`src/rtl/demux_router_pkg.sv`:
```
// Shared defaults and helpers for the demux_router slice.
package demux_router_pkg;

  localparam int DEF_WIDTH    = 8;
  localparam int DEF_CHANNELS = 3;
  localparam int DEF_SEL_W    = 2;
  localparam int DEF_CNT_W    = 8;

  localparam logic [DEF_CNT_W-1:0] DROP_CNT_MAX = '1;

  // Smallest select width that can address every channel (at least 1 bit).
  function automatic int min_sel_w(input int channels);
    int w;
    w = 5;
    for (int i = 4; i >= 1; i--) begin
      if ((1 << i) >= channels) w = i;
    end
    return w;
  endfunction

endpackage

```
`src/rtl/demux_slot.sv`:
```
// One-entry output slot: captures a word on fill, clears valid on drain.
// A simultaneous fill and drain replaces the word and keeps the slot valid.
module demux_slot
  import demux_router_pkg::*;
#(
  parameter int WIDTH = DEF_WIDTH
) (
  input  logic             clk,
  input  logic             rst_n,
  input  logic             fill,
  input  logic [WIDTH-1:0] fill_dat,
  input  logic             drain,
  output logic [WIDTH-1:0] q_dat,
  output logic             q_vld
);

  always_ff @(posedge clk or negedge rst_n) begin
    if (!rst_n) begin
      q_dat <= '0;
      q_vld <= 1'b0;
    end else if (fill) begin
      q_dat <= fill_dat;
      q_vld <= 1'b1;
    end else if (drain) begin
      q_vld <= 1'b0;
    end
  end

endmodule

```
`src/rtl/demux_router.sv`:
```
// Registered 1-to-N demux with a one-entry slot per channel; 1-cycle latency.
// Out-of-range selects are always consumed, flagged on ERR and counted.
module demux_router
  import demux_router_pkg::*;
#(
  parameter int WIDTH    = DEF_WIDTH,
  parameter int CHANNELS = DEF_CHANNELS,
  parameter int SEL_W    = DEF_SEL_W,
  parameter int CNT_W    = DEF_CNT_W
) (
  input  logic                      CLK,
  input  logic                      RST_N,
  input  logic [WIDTH-1:0]          I,
  input  logic [SEL_W-1:0]          S,
  input  logic                      I_VALID,
  output logic                      I_READY,
  output logic [CHANNELS*WIDTH-1:0] Q,
  output logic [CHANNELS-1:0]       Q_VALID,
  input  logic [CHANNELS-1:0]       Q_READY,
  output logic                      ERR,
  output logic [CNT_W-1:0]          DROP_CNT
);

  localparam int NSEL = 1 << SEL_W;
  localparam logic [CNT_W-1:0] CNT_MAX = {CNT_W{1'b1}};

  if (SEL_W < min_sel_w(CHANNELS)) begin : g_sel_w_check
    $error("demux_router: SEL_W too narrow for CHANNELS");
  end

  logic [NSEL-1:0] slot_free;
  logic            accept;
  logic            illegal_acc;

  assign accept      = I_VALID && I_READY;
  assign illegal_acc = accept && (int'(S) >= CHANNELS);

  // Unused select codes read as always-free so illegal words are never stalled.
  assign I_READY = slot_free[S];

  for (genvar k = 0; k < NSEL; k++) begin : g_sel
    if (k < CHANNELS) begin : g_ch
      assign slot_free[k] = !Q_VALID[k] || Q_READY[k];

      demux_slot #(.WIDTH(WIDTH)) u_slot (
        .clk      (CLK),
        .rst_n    (RST_N),
        .fill     (accept && (S == SEL_W'(k))),
        .fill_dat (I),
        .drain    (Q_READY[k]),
        .q_dat    (Q[k*WIDTH +: WIDTH]),
        .q_vld    (Q_VALID[k])
      );
    end else begin : g_pad
      assign slot_free[k] = 1'b1;
    end
  end

  always_ff @(posedge CLK or negedge RST_N) begin
    if (!RST_N) begin
      ERR      <= 1'b0;
      DROP_CNT <= '0;
    end else begin
      ERR <= illegal_acc;
      if (illegal_acc && (DROP_CNT != CNT_MAX)) begin
        DROP_CNT <= DROP_CNT + 1'b1;
      end
    end
  end

endmodule
```
`config.mk`:
```
export PLATFORM = asap7
export DESIGN_NAME = demux_router
export DESIGN_NICKNAME = d
export VERILOG_FILES = /design/src/rtl/demux_router_pkg.sv /design/src/rtl/demux_slot.sv /design/src/rtl/demux_router.sv
export SDC_FILE = /design/constraint.sdc
export NUM_CORES = 1
export LEC_CHECK = 0
export ABC_AREA = 1
export ABC_CLOCK_PERIOD_IN_PS = 900
export CAP_MARGIN = 20
export CORE_MARGIN = 0.75
export CORE_UTILIZATION = 60
export CORNER = WC
export CTS_CLUSTER_SIZE = 25
export DETAILED_ROUTE_END_ITERATION = 10
export DONT_BUFFER_PORTS = 1
export PLACE_DENSITY = 0.78
export SETUP_SLACK_MARGIN = 50.0
export SLEW_MARGIN = 20
export SYNTH_ARGS = -nofsm -noshare
export SYNTH_HDL_FRONTEND = slang
export SYNTH_SLANG_ARGS = --single-unit
```
`constraint.sdc`:
```
# times in ps, capacitances in fF
create_clock -name CLK -period 900 [get_ports CLK]
set_input_delay 135 -clock CLK [delete_from_list [all_inputs] [get_ports CLK]]
set_output_delay 135 -clock CLK [all_outputs]
set_load 2 [all_outputs]
```
==> flow_metrics.env, run 1 <==
export IMPL_routabilityCongestion=0.5557
export IMPL_layout_commonest_cell="INVx1"
export IMPL_fin_skew_ps=8.028
export IMPL_worstReg2RegStart="g_sel[0].g_ch.u_slot.q_vld"
export IMPL_critPathLaunchType="flip-flop"
export IMPL_worstPathRequired_ps=943
export IMPL_port_buffers=0
export IMPL_gr_usage_all_layers_pct=8.725
export IMPL_finalCritPeriodShare_pct=47.89
export IMPL_crit_top_cell="OAI21x1"
export IMPL_synth_seq_cells=36
export IMPL_yosysUniqueCellTypes=22
export IMPL_first_global_vias=1530
export IMPL_final_hold_viol_count=0
export IMPL_vias=1672
export IMPL_cts_sinks=36
export IMPL_power_density_mw_per_mm2=3127
export IMPL_period_minus_slack_ps=431.0
export IMPL_place_hpwl_um=355
export IMPL_vdd_drop_max_v=0.0007231
export IMPL_p_leak_nw=233.1
export IMPL_setup_viol=0
export IMPL_cp_cell_sequence="NOR2x1, OAI21x1, OAI21x1, BUFx4f, BUFx4f, OR2x2, OAI21x1"
export IMPL_tritoncts_num_buffers=5
export IMPL_dr_pass1_iters=2
export IMPL_cpPeakStageDelay_ps=112
export IMPL_crit_path_top_delay_cell="DFFASRHQNx1"
export IMPL_nFillCells=268
export IMPL_antennaDiodeCount=0
export IMPL_tightest_slew_ps=226.4
export IMPL_seq_area_sq_um=13.65
export IMPL_cts_clk_slew_worst_paths_ps=49
export IMPL_rows=25
export IMPL_cts_root_buffer="BUFx2"
export IMPL_coreArea_sq_um=45.93
export IMPL_final_area_sq_um=30.62
export IMPL_max_freq_ghz=2.320
export IMPL_die_h_um=8.314
export IMPL_final_cell_mix="45 x INVx1, 44 x OAI21x1, 36 x DFFASRHQNx1, 36 x TIEHIx1, 15 x NAND2x1"
export IMPL_crit_family="flip-flops"
export IMPL_drive_above_1_share_pct=10.00
export IMPL_ant_nets=0
export IMPL_multi_input_area_sq_um=10.82
export IMPL_overflow=0
export IMPL_p_total_w=0.00009574
export IMPL_final_nets=246
export IMPL_die_x_um=8.314
export IMPL_wl_per_cell_um=1.607
export IMPL_critPathArrivalTime_ps=474
export IMPL_grt_pass1_wl_um=731
export IMPL_reg2reg_slack_ps=469
export IMPL_fin_hold_ws_ps=14.55
export IMPL_die_area_sq_um=69.12
export IMPL_startpoint="g_sel[0].g_ch.u_slot.q_vld"
export IMPL_wirelength_um=450
export IMPL_ctsLongestPathBuffers=2
export IMPL_seq_area_frac_synth_pct=48.98
export IMPL_area_delta_synth_final_pct=9.892
export IMPL_postCtsSetupBuffers=0
export IMPL_drc=0
export IMPL_ioPinCount=53
export IMPL_tritoncts="built"
export IMPL_rsz0062_at_grt="false"
export IMPL_status="complete, no violations"
export IMPL_tns_ps=0
export IMPL_vias_per_cell=5.971
export IMPL_post_cts_resized=0
export IMPL_post_dp_cell_area_sq_um=29.74
export IMPL_syn_area_per_cell_sq_um=0.1429
export IMPL_slew_headroom_pct=29.26
export IMPL_insertion_delay_ps=76
export IMPL_cts_hold_buf=0
export IMPL_drtIter0Drc=28
export IMPL_endpoint_kind="flip-flop"
export IMPL_htree_levels=2
export IMPL_grt_max_degree=37
export IMPL_ys_warn_count=1
export IMPL_finalMaxSlewViolations=0
export IMPL_critPathBufInv=2
export IMPL_synthCells=195
export IMPL_hold_class="input pin to async pin"
export IMPL_crit_fanout=9
export IMPL_syn_area_sq_um=27.86
export IMPL_critPathKind="flip-flop to flip-flop"
export IMPL_drv_cap=0
export IMPL_start_util_pct=60.67
==> cell type report <==
cell class,count,area share (%)
tie cells,36,5.143
flip-flops and latches,36,44.57
inverters,49,7.333
multi-input cells,100,35.33
repair buffers,2,0.7619
clock buffers,7,2.095
well taps,50,4.762
==> Yosys cell counts <==
cell type	number	area, sq um
NAND2x1	15	1.312
OAI21x1	44	5.132
XOR2x2	5	0.8019
NOR3x1	2	0.3208
AND2x2	1	0.08748
INVx4	1	0.08748
AO21x1	11	0.9623
BUFx12f	2	0.5249
BUFx2	6	0.4374
TIEHIx1	1	0.04374
INVx2	2	0.1166
NOR2x1	12	1.050
AND4x1	1	0.1021
DFFASRHQNx1	36	13.65
OR2x2	3	0.2624
NAND3x1	2	0.3208
INVx3	1	0.07290
BUFx6f	1	0.1458
INVx1	45	1.968
AOI21x1	2	0.2333
NAND2x2	1	0.1458
AND3x1	1	0.08748
==> per-layer routing <==
metal	routed length [um]	global-route usage, %	part of all wire (%)	vias to the layer above
M1	-	-	-	622
M2	155	18.57	34	901
M3	208	16.02	46	118
M4	60	5.864	13	31
M5	26	2.697	5.8	0
M6	0	0	0	0
M7	0	0	0	-
==> flip-flops by register name, summed over array words and instances (netlist names) <==
signal	flops
DROP_CNT	8
ERR	1
g_sel.g_ch.u_slot.q_dat	24
g_sel.g_ch.u_slot.q_vld	3
==> worst paths after layout <==
path / cells after the start / endpoint
max reg2reg: 7 / g_sel[0].g_ch.u_slot.q_dat[6]
max: 7 / g_sel[0].g_ch.u_slot.q_dat[6]
min: 0 / g_sel[2].g_ch.u_slot.q_vld
min in group CLK: 1 / g_sel[0].g_ch.u_slot.q_vld
min reg2reg: 1 / g_sel[0].g_ch.u_slot.q_vld
max in group asynchronous: 0 / g_sel[0].g_ch.u_slot.q_dat[3]
==> worst reg2reg max path: stages, from the launching register on <==
cell and delay, ps:
DFFASRHQNx1 112, NOR2x1 34, OAI21x1 29, OAI21x1 40, BUFx4f 49, BUFx4f 42, OR2x2 65, OAI21x1 28
==> per-stage QoR <==
step	setup slack, ps	util (%)	std cells
2_1_floorplan	493.7	-	230
3_3_place_gp	409.2	64.76	271
3_5_place_dp	395.6	64.76	271
4_1_cts	456.9	66.16	278
5_1_grt	454.4	66.67	280
6_report	469.0	66.67	280
==> cells by family after synthesis <==
logic type / Yosys count / synth area share [%]
AND/OR/NAND/NOR: 38 / 13.24
XOR/XNOR: 5 / 2.878
other: 1 / 0.1570
buffers and inverters: 58 / 12.04
AO/OA/AOI/OAI: 57 / 22.71
flip-flops: 36 / 48.98
==> report_power, final <==
group,leakage (nW),switching (W),internal (W),total [W]
clock,9.90,0.0000112,0.00000892,0.0000201
sequential,79.3,0.00000424,0.0000389,0.0000432
combinational,144,0.0000205,0.0000118,0.0000324
(Power assumes the default switching activity.)
==> run 2: changes to the inputs <==
--- a/config.mk
+++ b/config.mk
@@ -6,7 +6,7 @@
 export NUM_CORES = 1
 export LEC_CHECK = 0
 export ABC_AREA = 1
-export ABC_CLOCK_PERIOD_IN_PS = 900
+export ABC_CLOCK_PERIOD_IN_PS = 451
 export CAP_MARGIN = 20
 export CORE_MARGIN = 0.75
 export CORE_UTILIZATION = 60
==> constraint.sdc (replaced) <==
# times in ps, capacitances in fF
create_clock -name CLK -period 451 [get_ports CLK]
set_input_delay 67.65 -clock CLK [delete_from_list [all_inputs] [get_ports CLK]]
set_output_delay 67.65 -clock CLK [all_outputs]
set_load 2 [all_outputs]
==> run 2 against run 1 <==
Compared with the run above:
- via count is 8.1% higher
- sequential share of layout area shrank 2.1 points
- core utilization is 3.3 points higher
- critical path depth shrank 1
- combinational power rose by 110%
- sequential power grew 100%
- worst hold slack worse by 8.1 ps
- power up 100%
- final cell count is 7.1% higher
- sequential cell count unchanged
- global-route usage up 0.50 points
- clock power increased by 100%
- largest cell class unchanged
==> flow_metrics.env, run 2 (synthesis results as in run 1) <==
export IMPL_status="complete, no violations"
export IMPL_coreArea_sq_um=45.93
export IMPL_fin_ws_ps=74.13
export IMPL_reg_largest_list="g_sel.g_ch.u_slot.q_dat (24), DROP_CNT (8), g_sel.g_ch.u_slot.q_vld (3)"
export IMPL_post_cts_resized=0
export IMPL_post_dp_cell_area_sq_um=29.90
export IMPL_die_h_um=8.314
export IMPL_dr_pass1_iters=3
export IMPL_cpPeakStageDelay_ps=109
export IMPL_path_depth=6
export IMPL_clockPowerShare_pct=20.8
export IMPL_tightest_slew_ps=167.8
export IMPL_place_hpwl_um=347.1
export IMPL_critPathBufInv=0
export IMPL_critPathArrivalTime_ps=425
export IMPL_crit_path_top_delay_cell="DFFASRHQNx1"
export IMPL_ant_nets=0
export IMPL_use_m2_pct=19.73
export IMPL_overflow=0
export IMPL_ioPinCount=53
export IMPL_critPathLaunchType="flip-flop"
export IMPL_worstPathRequired_ps=499
export IMPL_max_freq_ghz=2.653
export IMPL_wl_per_cell_um=1.590
export IMPL_cp_cell_sequence="NOR2x1, NAND2x1, NOR3x1, AOI21x1, NAND2x1, NAND2x1"
export IMPL_finalCritPeriodShare_pct=83.56
export IMPL_rows=25
export IMPL_largest_register_ffs=24
export IMPL_die_area_sq_um=69.12
export IMPL_vias_per_cell=6.027
export IMPL_crit_top_cell="NAND2x1"
export IMPL_cts_root_buffer="BUFx2"
export IMPL_start_util_pct=60.67
export IMPL_finalMaxSlewViolations=0
export IMPL_p_seq_share_pct=44.1
export IMPL_dp_cells=273
export IMPL_wirelength_um=477
export IMPL_top_usage_layer="M2"
export IMPL_drv_cap=0
export IMPL_grt_pass1_wl_um=783
export IMPL_setup_viol=0
export IMPL_power_density_mw_per_mm2=6086
export IMPL_tritoncts_num_buffers=5
export IMPL_first_global_vias=1667
export IMPL_crit_fanout=6
export IMPL_slew_headroom_pct=47.55
export IMPL_ctsLongestPathBuffers=2
export IMPL_cts_sinks=36
export IMPL_endpoint_kind="flip-flop"
export IMPL_power_frac_comb_pct=35.1
export IMPL_port_buffers=0
export IMPL_p_leak_nw=257.8
export IMPL_grt_max_degree=37
export IMPL_grt_use_m3_pct=17.96
export IMPL_stdcell_count=300
export IMPL_gr_usage_all_layers_pct=9.221
export IMPL_final_hold_viol_count=0
export IMPL_final_core_util_pct=70.00
export IMPL_final_nets=266
export IMPL_drc=0
export IMPL_m4_usage_pct=4.765
export IMPL_crit_family="simple AND/OR/NAND/NOR gates"
export IMPL_die_x_um=8.314
export IMPL_antennaDiodeCount=0
export IMPL_drive_above_1_share_pct=17.20
export IMPL_p_switching_w=0.00007466
export IMPL_layout_commonest_cell="INVx1"
export IMPL_area_delta_synth_final_pct=15.39
export IMPL_critPathKind="flip-flop to flip-flop"
export IMPL_p_int_w=0.0001207
export IMPL_place_ws_ps=73.51
export IMPL_final_area_sq_um=32.15
export IMPL_cts_clk_slew_worst_paths_ps=50
export IMPL_hold_class="input pin to async pin"
export IMPL_vias=1808
export IMPL_htree_levels=2
export IMPL_drtIter0Drc=19
export IMPL_rr_worst_depth=6
export IMPL_final_cell_mix="45 x INVx1, 44 x OAI21x1, 36 x DFFASRHQNx1, 36 x TIEHIx1, 25 x BUFx2"
export IMPL_largest_register="g_sel.g_ch.u_slot.q_dat"
export IMPL_tns_ps=0
export IMPL_period_minus_slack_ps=376.9
export IMPL_fin_skew_ps=7.753
export IMPL_vdd_drop_max_v=0.001287
export IMPL_swShare_pct=38.16
export IMPL_routabilityCongestion=0.5339
export IMPL_nFillCells=258
export IMPL_rsz0062_at_grt="false"
export IMPL_tritoncts="built"
export IMPL_insertion_delay_ps=78
## run 2: changes by cell type in the layout (fill, tap and decap cells not counted)
cell	change
BUFx2	+19
BUFx4f	-2
BUFx6f	+2
BUFx3	+1
## run 2: per-layer routing
metal  vias to the layer above  routed length [um]
M1                         662                   -
M2                         980                 157
M3                         134                 229
M4                          32                  66
M5                           0                  23
M6                           0                   0
M7                           -                   0
## run 2: worst paths after layout
path                                               start  slack [ps]                             to
max in group asynchronous                          RST_N         354  g_sel[0].g_ch.u_slot.q_dat[3]
setup / recovery                             DROP_CNT[0]          74                    DROP_CNT[4]
setup reg to reg                             DROP_CNT[0]          74                    DROP_CNT[4]
min in group CLK                                    I[1]          14  g_sel[2].g_ch.u_slot.q_dat[1]
hold reg to reg            g_sel[1].g_ch.u_slot.q_dat[4]         109  g_sel[1].g_ch.u_slot.q_dat[4]
hold / removal                                     RST_N           6     g_sel[2].g_ch.u_slot.q_vld
## run 2: per-stage QoR
step	total power, W	hold WS [ps]
floorplan	0.0001481	39.40
global placement	0.0001519	40.18
detailed placement	0.0001525	40.10
CTS	0.0001957	12.88
global route	0.0002034	1.074
finish	0.0001957	6.473
## run 2: timing repair
item / 4_1_cts / 5_1_grt
hold endpoints to repair: 64 / 9
setup buffers: 0 / 1
hold buffers: 16 / 1
setup endpoints to repair: 0 / 1
## run 2: final cells by class
type                       instances  area, sq um  share of cell area (%)
sequential                        36        13.65                   42.45
timing repair buffer              22        1.764                   5.488
clock buffer                       7       0.6415                   1.995
multi-input combinational        100        10.82                   33.65
tie                               36        1.575                   4.898
inverter                          49        2.245                   6.984
tap                               50        1.458                   4.535
## run 2: power by group through the flow
stage               combinational, W   clock, W  sequential [W]
finish                     0.0000687  0.0000408       0.0000862
global route               0.0000730  0.0000433       0.0000871
CTS                        0.0000685  0.0000410       0.0000862
detailed placement         0.0000645          0       0.0000880
global placement           0.0000643          0       0.0000876
floorplan                  0.0000611          0       0.0000871
## run 2: worst register-to-register path: stages, from the launching register on
cell         delay [ps]
DFFASRHQNx1         109
NOR2x1               47
NAND2x1              46
NOR3x1               37
AOI21x1              61
NAND2x1              28
NAND2x1              20
==> run 3: changes to the inputs <==
--- a/config.mk
+++ b/config.mk
@@ -6,15 +6,15 @@
 export NUM_CORES = 1
 export LEC_CHECK = 0
 export ABC_AREA = 1
-export ABC_CLOCK_PERIOD_IN_PS = 451
+export ABC_CLOCK_PERIOD_IN_PS = 330
 export CAP_MARGIN = 20
 export CORE_MARGIN = 0.75
-export CORE_UTILIZATION = 60
+export CORE_UTILIZATION = 56
 export CORNER = WC
 export CTS_CLUSTER_SIZE = 25
 export DETAILED_ROUTE_END_ITERATION = 10
 export DONT_BUFFER_PORTS = 1
-export PLACE_DENSITY = 0.78
+export PLACE_DENSITY = 0.77
 export SETUP_SLACK_MARGIN = 50.0
 export SLEW_MARGIN = 20
 export SYNTH_ARGS = -nofsm -noshare
==> constraint.sdc (replaced) <==
# times in ps, capacitances in fF
create_clock -name CLK -period 330 [get_ports CLK]
set_input_delay 49.5 -clock CLK [delete_from_list [all_inputs] [get_ports CLK]]
set_output_delay 49.5 -clock CLK [all_outputs]
set_load 2 [all_outputs]
==> run 3 against run 2 <==
Compared with the run above:
- the run now ends with setup timing unresolved
- first-iteration DRC count rose by 26%
- non-clock buffer count grew 58
- critical path depth unchanged
- power rose by 61%
- clock power rose by 42%
- combinational power rose by 110%
- critical endpoint unchanged
==> flow_metrics.env, run 3 (synthesis results as in run 1) <==
export IMPL_status="finished, violations left"
export IMPL_violations="setup timing"
export IMPL_start_util_pct=58.80
export IMPL_area_delta_synth_final_pct=37.89
export IMPL_vias=2043
export IMPL_worstPathRequired_ps=386
export IMPL_tightest_slew_ps=101.6
export IMPL_wl_per_cell_um=1.594
export IMPL_dr_pass1_iters=2
export IMPL_cpPeakStageDelay_ps=101
export IMPL_place_hpwl_um=357.9
export IMPL_cp_cell_sequence="NOR2x1, NAND2x1, NOR3x1, AOI21x1, NAND2x1, NAND2x1"
export IMPL_largest_register_ffs=24
export IMPL_critPathArrivalTime_ps=392
export IMPL_reg2reg_slack_ps=-6
export IMPL_hold_class="input pin to flip-flop"
export IMPL_cts_clk_slew_worst_paths_ps=50
export IMPL_rr_worst_depth=6
export IMPL_htree_levels=2
export IMPL_wl_m3_um=286
export IMPL_first_global_vias=1854
export IMPL_worstReg2RegStart="DROP_CNT[0]"
export IMPL_crit_family="simple AND/OR/NAND/NOR gates"
export IMPL_insertion_delay_ps=77
export IMPL_gr_usage_all_layers_pct=9.382
export IMPL_layout_commonest_cell="BUFx2"
export IMPL_drc=0
export IMPL_cts_sinks=36
export IMPL_finalCritPeriodShare_pct=101.9
export IMPL_crit_fanout=6
export IMPL_slew_headroom_pct=68.26
export IMPL_final_cell_mix="61 x BUFx2, 44 x OAI21x1, 36 x DFFASRHQNx1, 36 x TIEHIx1, 35 x INVx1"
export IMPL_antennaDiodeCount=0
export IMPL_rsz0062_at_grt="true"
export IMPL_highest_signal_layer="M5"
export IMPL_rows=25
export IMPL_coreArea_sq_um=47.39
export IMPL_setup_viol=10
export IMPL_crit_top_cell="NAND2x1"
export IMPL_max_freq_ghz=2.973
export IMPL_fin_ws_ps=-6.396
export IMPL_endpoint_kind="flip-flop"
export IMPL_dr_wl_m4_um=64
export IMPL_drive_above_1_share_pct=37.74
export IMPL_vias_per_cell=5.675
export IMPL_r2r_end="DROP_CNT[4]"
export IMPL_p_leak_nw=396.5
export IMPL_worstHoldEndpoint="g_sel[2].g_ch.u_slot.q_vld"
export IMPL_routabilityCongestion=0.5421
export IMPL_largest_register="g_sel.g_ch.u_slot.q_dat"
export IMPL_hold_depth=3
export IMPL_port_buffers=0
export IMPL_critPathKind="flip-flop to flip-flop"
export IMPL_cts_root_buffer="BUFx2"
export IMPL_power_density_mw_per_mm2=8209
export IMPL_die_x_um=8.553
export IMPL_fin_hold_ws_ps=4.590
export IMPL_die_area_sq_um=73.15
export IMPL_vdd_drop_max_v=0.002141
export IMPL_final_hold_viol_count=0
export IMPL_tritoncts="built"
export IMPL_grt_max_degree=37
export IMPL_drtIter0Drc=24
export IMPL_die_h_um=8.553
export IMPL_critPathBufInv=0
export IMPL_fin_skew_ps=6.697
export IMPL_ant_nets=0
export IMPL_post_dp_cell_area_sq_um=31.54
export IMPL_overflow=0
export IMPL_wirelength_um=574
export IMPL_reg_largest_list="g_sel.g_ch.u_slot.q_dat (24), DROP_CNT (8), g_sel.g_ch.u_slot.q_vld (3)"
export IMPL_drv_cap=0
export IMPL_finalMaxSlewViolations=0
export IMPL_ioPinCount=53
export IMPL_worstHoldStart="Q_READY[2]"
export IMPL_grt_pass1_wl_um=876
export IMPL_path_depth=6
export IMPL_crit_path_top_delay_cell="DFFASRHQNx1"
export IMPL_final_nets=325
export IMPL_final_area_sq_um=38.42
export IMPL_tritoncts_num_buffers=5
export IMPL_critPathLaunchType="flip-flop"
export IMPL_period_minus_slack_ps=336.4
export IMPL_ctsLongestPathBuffers=2
export IMPL_m2Wirelength_um=199
-- run 3: per-layer routing --
layer	global-route usage, %	vias to the layer above
M7	0	-
M6	0	0
M5	3.168	0
M4	3.293	34
M3	18.13	149
M2	21.33	1080
M1	-	780
-- run 3: where the power goes --
part | leakage [nW] | internal, W | switching [W]
clock network | 11.0 | 0.0000254 | 0.0000328
logic | 306 | 0.0000660 | 0.0000746
registers | 79.3 | 0.000106 | 0.0000102
-- run 3: worst max path at each step --
| stage | startpoint | to | slack (ps) |
|---|---|---|---|
| global placement | DROP_CNT[0] | DROP_CNT[3] | 8 |
| CTS | g_sel[2].g_ch.u_slot.q_vld | I_READY | -1 |
| finish | DROP_CNT[0] | DROP_CNT[4] | -6 |
| global route | g_sel[2].g_ch.u_slot.q_vld | I_READY | -18 |
| floorplan | DROP_CNT[6] | DROP_CNT[0] | -14 |
| detailed placement | DROP_CNT[0] | DROP_CNT[2] | 2 |
-- run 3: what timing repair did --
action,in CTS,in global routing
setup buffers,8,13
cloned,1,3
setup endpoints to repair,47,51
hold buffers,27,4
hold endpoints to repair,64,12
pin swaps,13,9
gates resized for setup,35,27
-- run 3: layout make-up --
cell class / instances / area [sq um]
sequential: 36 / 13.65
inverter: 49 / 2.537
tie: 36 / 1.575
clock inverter: 1 / 0.07290
clock buffer: 7 / 0.6415
fill: 217 / 8.967
multi-input combinational: 101 / 11.42
tap: 50 / 1.458
timing repair buffer: 80 / 7.071
-- run 3: worst reg2reg max path: cells and delay by family, from the launching register on --
family	cells	stage delay, ps
AOI/OAI and AO/OA	1	58
DFF	1	101
and+or+nand+nor	5	157
-- run 3: stage by stage --
step	worst slack [ps]	util, %	power, W	TNS, ps	instances
final	-6.396	81.08	0.0003154	-21.04	360
after global routing	-17.75	81.08	0.0003270	-299.1	360
after CTS	-1.059	75.85	0.0002893	-1.853	338
after detailed placement	1.588	66.55	0.0002170	0	294
after global placement	7.578	66.55	0.0002162	0	294
after floorplan	-13.61	-	0.0002030	-174.5	230
